<file path="src/rtl/preg_free_list.sv">
// Physical-register free list for the rename stage.
// Hands out one free tag per cycle, reclaims tags released at retire and
// rolls speculative allocations back to the committed head on flush.
module preg_free_list #(
    parameter int NUM_PREGS = 64,
    parameter int NUM_AREGS = 32,
    parameter int TAG_W     = 6,
    parameter int DEPTH     = NUM_PREGS - NUM_AREGS
) (
    input  logic                     clk,
    input  logic                     rst,
    input  logic                     alloc_req,
    output logic                     alloc_gnt,
    output logic [TAG_W-1:0]         alloc_preg,
    input  logic                     free_valid,
    input  logic [TAG_W-1:0]         free_preg,
    input  logic                     commit_valid,
    input  logic                     flush,
    output logic [$clog2(DEPTH):0]   free_count,
    output logic                     empty,
    output logic                     full,
    output logic                     err
);

    localparam int AW = $clog2(DEPTH);
    localparam int PW = AW + 1;

    logic [TAG_W-1:0] mem [DEPTH];
    logic [PW-1:0]    head, tail, chead;
    logic [PW-1:0]    head_n, tail_n, chead_n, count_n;
    logic             push, commit_ok, err_n;

    assign alloc_gnt  = alloc_req & ~empty & ~flush;
    assign alloc_preg = mem[head[AW-1:0]];

    // Next-state pointers; a flush rewinds head to the committed head,
    // including a commit that lands in the same cycle.
    always_comb begin
        push      = free_valid & ~full;
        commit_ok = commit_valid & (chead != head);
        chead_n   = chead + PW'(commit_ok);
        tail_n    = tail + PW'(push);
        head_n    = flush ? chead_n : head + PW'(alloc_gnt);
        count_n   = tail_n - head_n;
        err_n     = err | (free_valid & full) | (commit_valid & (chead == head));
    end

    // Pointer, status and sticky error registers.
    always_ff @(posedge clk) begin
        if (rst) begin
            head       <= '0;
            chead      <= '0;
            tail       <= PW'(DEPTH);
            free_count <= PW'(DEPTH);
            empty      <= 1'b0;
            full       <= 1'b1;
            err        <= 1'b0;
        end else begin
            head       <= head_n;
            chead      <= chead_n;
            tail       <= tail_n;
            free_count <= count_n;
            empty      <= (count_n == '0);
            full       <= (count_n == PW'(DEPTH));
            err        <= err_n;
        end
    end

    // Tag storage: preloaded with the unmapped tags, written on release.
    always_ff @(posedge clk) begin
        if (rst) begin
            for (int unsigned i = 0; i < DEPTH; i++)
                mem[i] <= TAG_W'(NUM_AREGS + i);
        end else if (push) begin
            mem[tail[AW-1:0]] <= free_preg;
        end
    end

endmodule
</file>
<file path="config.mk">
export PLATFORM = asap7
export DESIGN_NAME = preg_free_list
export DESIGN_NICKNAME = d
export VERILOG_FILES = /design/src/rtl/preg_free_list.sv
export SDC_FILE = /design/constraint.sdc
export NUM_CORES = 1
export LEC_CHECK = 0
export ABC_AREA = 0
export BUFFER_PORTS_ARGS = -buffer_cell BUFx2_ASAP7_75t_R
export CAP_MARGIN = 15
export CELL_PAD_IN_SITES_DETAIL_PLACEMENT = 1
export CELL_PAD_IN_SITES_GLOBAL_PLACEMENT = 1
export CORE_MARGIN = 1
export CORE_UTILIZATION = 40
export CORNER = TC
export DETAILED_ROUTE_END_ITERATION = 8
export PLACE_DENSITY_LB_ADDON = 0.15
export SYNTH_ARGS = -nofsm -noshare
export SYNTH_HDL_FRONTEND = slang
export SYNTH_SLANG_ARGS = --single-unit
</file>
<file path="constraint.sdc">
# times in ps, capacitances in fF
create_clock -name clk -period 1490 [get_ports clk]
set_clock_uncertainty 15 [all_clocks]
set_input_delay 74.5 -clock clk [delete_from_list [all_inputs] [get_ports clk]]
set_output_delay 74.5 -clock clk [all_outputs]
set_load 1 [all_outputs]
</file>
==> results of run 1 <==
power by group through the flow:
stage / combinational (mW) / clock [mW] / sequential [mW]
6_report: 0.0734 / 0.155 / 0.184
5_1_grt: 0.0768 / 0.164 / 0.184
3_5_place_dp: 0.0729 / 0 / 0.190
2_1_floorplan: 0.0642 / 0 / 0.187
4_1_cts: 0.0733 / 0.157 / 0.184
3_3_place_gp: 0.0731 / 0 / 0.190
layer usage:
metal  up-vias  global-route usage [%]
M6           0                       0
M4          66                    1.54
M2        6740                    25.3
M1        4569                       -
M5           2                    1.47
M3         454                    18.5
M7           -                       0
kinds of logic (layout without fill, tap and decap cells):
group,after synthesis,after routing
compound gates,420,420
simple gates,432,432
fa+ha+maj,3,3
flops,219,219
buf+inv,292,261
xor+xnor,22,22
path summary, 6_finish.rpt:
kind,startpoint,endpoint,slack (ps),cells past startpoint
min reg2reg,mem[20][1]$_SDFFCE_PN0P_,mem[20][1]$_SDFFCE_PN0P_,54,2
max reg2reg,head[0]$_SDFF_PP0_,empty$_SDFF_PP0_,826,13
max,head[0]$_SDFF_PP0_,alloc_preg[4],753,9
min,commit_valid,err$_SDFF_PP0_,10,3
critical path: cells and delay by family, from the launching register on:
kind | cells | cell delay [ps]
buffers and inverters | 4 | 234
flip-flops | 1 | 121
AO/OA/AOI/OAI | 3 | 109
AND/OR/NAND/NOR | 2 | 63
registers in the layout, indices dropped and copies added (netlist names):
name / count
empty: 1
chead: 6
err: 1
mem: 192
head: 6
tail: 6
free_count: 6
full: 1
layout make-up:
| class | count | share of cell area (%) |
|---|---|---|
| Clock inverter | 2 | 0.0840 |
| Clock buffer | 51 | 4.17 |
| Tap cell | 150 | 2.52 |
| Multi-Input combinational cell | 877 | 50.4 |
| Sequential cell | 219 | 36.8 |
| Inverter | 173 | 4.37 |
| Timing Repair Buffer | 35 | 1.68 |
cell usage in the layout (no fill, tap or decap), types with 3 or more instances in the layout:
cell type	Yosys	routed
XOR2x2	4	4
OR3x1	171	171
AND2x2	24	24
XNOR2x2	15	15
BUFx3	3	5
OR2x2	24	24
AO31x2	4	4
OA31x2	3	3
NAND2x1	110	110
DFFHQNx1	219	218
OA211x2	95	95
BUFx10	0	5
BUFx8	0	26
AO221x1	4	4
BUFx4	0	4
BUFx4f	0	9
OAI21x1	49	49
AND3x1	41	41
OA21x2	181	181
AND4x1	5	5
OR4x1	9	9
NOR2x1	42	42
AND5x1	3	3
INVx1	172	171
BUFx2	113	37
AO21x1	79	79
==> flow_metrics.py, run 1 <==
metrics = {
    "run_status": {
        "status": "finished clean",
    },
    "pwr": {
        "p_int_uw": 303,
        "p_sw_share_pct": 26.5,
        "clockPowerShare_pct": 37.6,
        "power_switching_uw": 109,
        "p_per_area_nw_per_um2": 2380,
        "vdd_drop_max_mv": 0.884,
        "seq_power_share_pct": 44.6,
        "comb_power_share_pct": 17.8,
        "total_power_uw": 413,
        "p_leak_nw": 175,
    },
    "timing": {
        "hold_viol": 0,
        "setup_slack_ps": 753,
        "setup_violations": 0,
        "fin_crit_sh_pct": 49.5,
        "fin_hold_ws_ps": 10.0,
        "clock.fmax_mhz": 1360,
        "fin_tns_setup_ps": 0,
        "layout_min_cycle_time_ps": 737,
        "rsz0062_at_grt": "no",
        "worstMarginPinSlew_ps": 287,
        "final_max_slew_viol_count": 0,
        "maxSlewHeadroom_pct": 10.3,
    },
    "cts": {
        "clk_path_buf_depth": 3,
        "cts_tree": "done",
        "clkTransAtPathRegs_ps": 15,
        "ctsResizeCount": 0,
        "clkLatencyLatePin_ps": 104,
        "cts_made_buffers": 29,
        "cts_setup_buffers": 0,
        "cts_hold_buffers": 1,
        "htreeDepth": 1,
        "clock_sinks": 219,
        "root_buffer": "BUFx4",
    },
    "place": {
        "dp_hpwl_um": 2500,
        "pre_cts_ws_ps": 827,
        "place_congestion": 0.566,
        "io_buffer_count": 27,
        "numPlacedInstances": 1453,
        "placed_area_um2": 166,
    },
    "route": {
        "viasPerCell": 7.85,
        "dr.pass1.iters": 4,
        "dr_wl_m4_um": 241,
        "wl_per_cell_um": 2.73,
        "dr_wl_m3_um": 1920,
        "routed_wl_um": 4120,
        "drt_first_iter_violations": 286,
        "wl_m2_um": 1880,
        "vias": 11800,
        "drc_errors": 0,
        "drt.antenna.violating_nets": 0,
        "dr.max_layer_used": "M6",
    },
    "floorplan": {
        "chipWidth_um": 22.5,
        "start_util_pct": 40.6,
        "core_um2": 413,
        "die_h_um": 22.5,
        "dieArea_um2": 506,
        "num_rows": 75,
        "ios": 28,
    },
    "final_layout": {
        "synthToLayoutAreaGrowth_pct": 3.45,
        "multi_input_area_um2": 87.5,
        "regArea_um2": 63.9,
        "fin_util_pct": 42.0,
        "drive_gt1_share_pct": 32.7,
        "diodes": 0,
        "layout.cells.non_filler": 1507,
        "design_area_um2": 174,
        "fillCellCount": 2601,
        "fin_nets": 1349,
    },
    "synthesis": {
        "yosysUniqueCellTypes": 35,
        "synthCells": 1388,
        "synth.area.top_cells": "DFFHQNx1, OA21x2, OR3x1",
        "synth_most_common_cell": "DFFHQNx1",
        "ys_warn_count": 1,
        "yosys.area_share.simple_pct": 22.8,
        "synth_compound_area_share_pct": 26.9,
        "syn_avg_cell_area_um2": 0.121,
        "synthArstFlopShare_pct": 0,
        "ys_ff_latch": 219,
        "synth_comb_area_leader": "compound AO/OA/AOI/OAI gates",
        "seq_area_frac_synth_pct": 38.0,
        "yosys.area.top_type_share_pct": 38.0,
        "synthesis.area_um2": 168,
        "synth-adder-area-share_pct": 0.321,
        "synth_top_cell_by_area": "DFFHQNx1",
        "synth_common_cells": "DFFHQNx1, OA21x2, INVx1, OR3x1, BUFx2",
        "synth_flop_cell": "DFFHQNx1",
        "syn_nets": 1402,
        "synth-xor-area-share_pct": 2.13,
    },
    "grt": {
        "grt_pass1_wl_um": 6150,
        "grtUsageTotal_pct": 9.62,
        "overflow": 0,
        "grt_max_degree": 176,
        "grt_pass1_vias": 10600,
    },
    "critical_path": {
        "critPathArrivalTime_ps": 648,
        "critical-path-max-stage-delay_ps": 121,
        "cp_slowest_cell": "DFFHQNx1",
        "required_ps": 1401,
        "crit_chain": "BUFx3, INVx1, BUFx3, OA211x2, OR3x1, OA211x2, OR3x1, OA21x2, BUFx2",
        "end_kind": "output port",
        "cp-start-kind": "register",
        "crit_path_max_fanout": 30,
        "path_class": "reg2out",
    },
    "hold_path": {
        "hold_class": "in2reg",
    },
    "run": {
        "drv_cap": 0,
    },
}
Power figures use the tool's default switching activity.
==> inputs of run 2 (changes only) <==
Clock period 1490 ps to 653 ps, I/O delays scaled along.
==> run 2 against run 1 <==
Final area grew 0.44%. Register-to-register slack lost 700 ps. Hold slack lost 4.5 ps. Count of clock-buffer cells in the layout shrank 2. Critical path type unchanged. Largest cell class unchanged.
==> flow_metrics.py, run 2 (synthesis results as in run 1) <==
metrics = {
    "floorplan": {
        "ios": 28,
        "chipWidth_um": 22.5,
        "die_h_um": 22.5,
        "core_um2": 413,
        "dieArea_um2": 506,
        "start_util_pct": 40.6,
        "num_rows": 75,
    },
    "route": {
        "vias": 12000,
        "dr_wl_m4_um": 239,
        "dr.pass1.iters": 4,
        "dr_wl_m3_um": 1960,
        "wl_m2_um": 1830,
        "drt_first_iter_violations": 343,
        "routed_wl_um": 4100,
        "viasPerCell": 7.86,
        "drt.antenna.violating_nets": 0,
        "dr.max_layer_used": "M5",
        "drc_errors": 0,
        "wl_per_cell_um": 2.69,
    },
    "critical_path": {
        "cpMostUsedCell": "OA211x2",
        "critPathArrivalTime_ps": 523,
        "cp_slowest_cell": "DFFHQNx3",
        "cp-start-kind": "register",
        "required_ps": 605,
        "path_class": "reg2out",
        "crit_chain": "BUFx6f, OA211x2, OR3x1, OA211x2, AO21x1, OA21x2, BUFx2",
        "cp.buffers_inverters": 2,
        "end_kind": "output port",
        "crit_family": "compound AO/OA/AOI/OAI gates",
        "crit_path_max_fanout": 84,
        "critical-path-max-stage-delay_ps": 80,
    },
    "cts": {
        "clock_sinks": 219,
        "cts_setup_buffers": 0,
        "clkLatencyLatePin_ps": 104,
        "htreeDepth": 1,
        "cts_hold_buffers": 14,
        "cts_tree": "done",
        "ctsResizeCount": 0,
        "root_buffer": "BUFx4",
        "clk_path_buf_depth": 3,
        "clkTransAtPathRegs_ps": 16,
        "cts_made_buffers": 28,
    },
    "final_layout": {
        "fillCellCount": 2608,
        "fin_util_pct": 42.2,
        "largest_reg_flops": 192,
        "final_cell_mix": "DFFHQNx1, OA21x2, INVx1, OR3x1, NAND2x1",
        "drive_gt1_share_pct": 33.5,
        "synthToLayoutAreaGrowth_pct": 3.90,
        "regMostFlops": "mem",
        "layout.cells.non_filler": 1523,
        "design_area_um2": 174,
        "layout_commonest_cell": "DFFHQNx1",
        "diodes": 0,
        "fin_nets": 1367,
    },
    "grt": {
        "grt_pass1_wl_um": 6140,
        "grt_max_degree": 94,
        "grt_pass1_vias": 10900,
        "grtUsageTotal_pct": 9.57,
        "overflow": 0,
    },
    "run": {
        "drv_cap": 0,
    },
    "timing": {
        "setup_violations": 0,
        "fin_hold_ws_ps": 5.49,
        "layout_min_cycle_time_ps": 570,
        "clock.fmax_mhz": 1750,
        "final_max_slew_viol_count": 0,
        "worstMarginPinSlew_ps": 263,
        "hold_viol": 0,
        "fin_crit_sh_pct": 87.3,
        "setup_slack_ps": 82.7,
        "fin_tns_setup_ps": 0,
        "rsz0062_at_grt": "no",
        "maxSlewHeadroom_pct": 17.8,
    },
    "pwr": {
        "p_per_area_nw_per_um2": 5290,
        "total_power_uw": 923,
        "p_leak_nw": 176,
        "vdd_drop_max_mv": 2.01,
    },
    "place": {
        "io_buffer_count": 27,
        "place_congestion": 0.555,
        "dp_hpwl_um": 2500,
        "pre_cts_ws_ps": 125,
        "numPlacedInstances": 1457,
        "placed_area_um2": 166,
    },
    "run_status": {
        "status": "finished clean",
    },
    "hold_path": {
        "hold_class": "in2reg",
    },
}
run 2: metal layers:
metal / GRT usage, % / up-vias
M1: - / 4604
M2: 24.4 / 6818
M3: 19.2 / 487
M4: 1.42 / 67
M5: 1.40 / 0
M6: 0 / 0
M7: 0 / -
run 2: power by group:
part	switching (mW)	internal [mW]
Combinational	0.0907	0.0805
Sequential	0.00763	0.411
Clock	0.147	0.186
run 2: cell type report:
type	count	area [µm²]	share of cell area, %
clock buffer	49	6.75	3.87
clock inverter	1	0.0729	0.0418
multi-input combinational	877	87.5	50.2
tap	150	4.37	2.51
sequential	219	63.9	36.6
inverter	173	7.60	4.36
timing repair buffer	54	4.24	2.43
run 2: path summary, 6_finish.rpt:
path | startpoint | endpoint | slack (ps) | cells after the start
max reg2reg | head[4]$_SDFF_PP0_ | empty$_SDFF_PP0_ | 126 | 12
min reg2reg | mem[5][3]$_SDFFCE_PN0P_ | mem[5][3]$_SDFFCE_PN0P_ | 54 | 2
max | head[1]$_SDFF_PP0_ | alloc_preg[2] | 83 | 7
min | rst | head[2]$_SDFF_PP0_ | 5 | 3
run 2: worst reg2reg max path: stages, from the launching register on:
cell and delay (ps):
DFFHQNx1 93, XOR2x1 41, AOI221x1 32, AND5x1 39
OR4x1 50, AND2x2 33, FAx1 40, INVx1 15
OA31x2 30, OA31x2 25, XNOR2x2 31, AND5x1 42
AND3x2 30
==> inputs of run 3 (changes only) <==
Settings changed: CTS_CLUSTER_SIZE set to 8, SETUP_SLACK_MARGIN set to 5.0.
Clock period 653 ps to 539 ps, I/O delays scaled along.
==> run 3 against run 2 <==
Critical path depth is 1 higher. Total power up 21%. Via count increased by 1.0%. Sequential share of layout area is 0.43 points lower. Utilization rose by 0.50 points. Register-to-register slack lost 88 ps. Sequential power increased by 21%. Clock power increased by 16%. Die area did not move. Count of clock-buffer cells in the layout down 2. Sequential cell count stayed put. Worst setup slack lost 78 ps. Highest routed layer unchanged.
==> flow_metrics.py, run 3 (synthesis results as in run 1) <==
metrics = {
    "critical_path": {
        "crit_path_max_fanout": 49,
        "cp-start-kind": "register",
        "crit_start": "head[1]$_SDFF_PP0_",
        "path_class": "reg2out",
        "cpMostUsedCell": "OA211x2",
        "critPathArrivalTime_ps": 493,
        "crit_family": "compound AO/OA/AOI/OAI gates",
        "crit_chain": "BUFx10, BUFx24, OA211x2, OR3x1, OA211x2, AO21x1, OA21x2, BUFx2",
        "end_kind": "output port",
        "cp_slowest_cell": "DFFHQNx3",
        "critical-path-max-stage-delay_ps": 73,
        "r2r-start": "chead[2]$_SDFF_PP0_",
        "cp.buffers_inverters": 3,
        "required_ps": 497,
    },
    "pwr": {
        "p_per_area_nw_per_um2": 6320,
        "p_sw_share_pct": 26.6,
        "total_power_mw": 1.11,
        "power_switching_uw": 297,
        "comb_power_share_pct": 20.0,
        "p_leak_nw": 182,
        "clockPowerShare_pct": 34.7,
        "p_int_uw": 817,
        "seq_power_share_pct": 45.4,
        "vdd_drop_max_mv": 2.33,
    },
    "cts": {
        "cts_setup_buffers": 0,
        "clkLatencyLatePin_ps": 104,
        "htreeDepth": 1,
        "clock_sinks": 219,
        "clk_path_buf_depth": 3,
        "cts_tree": "done",
        "cts_made_buffers": 31,
        "clkTransAtPathRegs_ps": 14,
        "root_buffer": "BUFx4",
    },
    "final_layout": {
        "fin_util_pct": 42.7,
        "drive_gt1_share_pct": 34.0,
        "layout_commonest_cell": "DFFHQNx1",
        "regMostFlops": "mem",
        "largest_reg_flops": 192,
        "diodes": 0,
        "synthToLayoutAreaGrowth_pct": 5.12,
        "fin_nets": 1382,
        "final_cell_mix": "DFFHQNx1, OA21x2, OR3x1, INVx1, NAND2x1",
        "design_area_um2": 176,
    },
    "grt": {
        "grtUsageTotal_pct": 9.46,
        "busiest_layer": "M2",
        "grtUsagem3_pct": 18.7,
        "use_m4_pct": 1.61,
        "overflow": 0,
        "grt_pass1_vias": 10700,
        "grt_max_degree": 134,
        "grt_pass1_wl_um": 6050,
        "grt.m2_usage_pct": 24.0,
    },
    "run_status": {
        "status": "finished clean",
    },
    "route": {
        "dr_wl_m4_um": 259,
        "dr.pass1.iters": 4,
        "drc_errors": 0,
        "wl_m2_um": 1850,
        "vias": 12100,
        "routed_wl_um": 4180,
        "dr_wl_m3_um": 1980,
        "wl_per_cell_um": 2.73,
        "drt_first_iter_violations": 222,
        "viasPerCell": 7.90,
        "drt.antenna.violating_nets": 0,
    },
    "timing": {
        "layout_min_cycle_time_ps": 535,
        "hold_viol": 0,
        "fin_tns_setup_ps": 0,
        "setup_violations": 0,
        "clock.fmax_mhz": 1870,
        "maxSlewHeadroom_pct": 44.9,
        "rsz0062_at_grt": "no",
        "fin_hold_ws_ps": 5.86,
        "worstMarginPinSlew_ps": 176,
        "fin_crit_sh_pct": 99.2,
        "final_max_slew_viol_count": 0,
    },
    "floorplan": {
        "die_h_um": 22.5,
        "core_um2": 413,
        "ios": 28,
        "num_rows": 75,
        "dieArea_um2": 506,
        "chipWidth_um": 22.5,
        "start_util_pct": 40.6,
    },
    "place": {
        "place_congestion": 0.566,
        "io_buffer_count": 27,
        "dp_hpwl_um": 2460,
        "placed_area_um2": 167,
    },
    "run": {
        "drv_cap": 0,
    },
    "hold_path": {
        "hold_class": "in2reg",
        "min_from": "commit_valid",
    },
}
==> run 3: changes by cell type in the layout (fill, tap and decap cells not counted), sizes merged <==
cell	delta
INV	-1
BUF	+10
==> run 3: cell type report <==
cell class	count	area, µm²
fillers	2576	237
multi-input cells	877	87.5
flip-flops and latches	219	63.9
inverters	173	7.61
repair buffers	66	6.74
clock buffers	47	6.37
well taps	150	4.37
==> run 3: through the flow <==
stage | setup slack [ps] | instances
5_1_grt | 5.79 | 1532
4_1_cts | 9.15 | 1526
3_5_place_dp | 37.4 | 1464
6_report | 4.29 | 1532
3_3_place_gp | 42.4 | 1464
2_1_floorplan | 48.7 | 1388
==> run 3: worst reg2reg max path, stage by stage (launching register included) <==
cell and delay (ps):
DFFHQNx1 69, XOR2x1 39, AO221x1 44, OA21x2 28, OR4x1 48, AND2x2 33, FAx1 39, INVx1 16
OA31x2 31, OA31x2 26, XNOR2x2 32, AND5x1 41, AND3x2 29
==> run 3: power by group through the flow <==
| stage | Clock, mW | Combinational [mW] | Sequential [mW] |
|---|---|---|---|
| 2_1_floorplan | 0 | 0.177 | 0.518 |
| 3_3_place_gp | 0 | 0.209 | 0.520 |
| 3_5_place_dp | 0 | 0.208 | 0.520 |
| 4_1_cts | 0.392 | 0.212 | 0.506 |
| 5_1_grt | 0.410 | 0.232 | 0.505 |
| 6_report | 0.386 | 0.222 | 0.506 |
==> run 3: what timing repair did <==
action | 4_1_cts | 5_1_grt
hold buffers | 15 | 0
gates cloned | 0 | 5
hold endpoints to repair | 174 | 0
gates resized for setup | 2 | 5
endpoints found under the setup margin | 6 | 6
pin swaps | 0 | 11
==> run 3: final timing paths <==
| path | to | slack [ps] | cells past startpoint |
|---|---|---|---|
| worst max register to register | empty$_SDFF_PP0_ | 38 | 12 |
| worst min register to register | mem[20][0]$_SDFFCE_PN0P_ | 54 | 2 |
| worst min-delay path | chead[0]$_SDFF_PP0_ | 6 | 5 |
| worst max-delay path | alloc_preg[0] | 4 | 8 |
==> run 3: per-layer routing <==
layer | share of wire, % | vias to the layer above
M1 | - | 4628
M2 | 44 | 6920
M3 | 47 | 468
M4 | 6.2 | 82
M5 | 2.2 | 0
M6 | 0 | 0
M7 | 0 | -
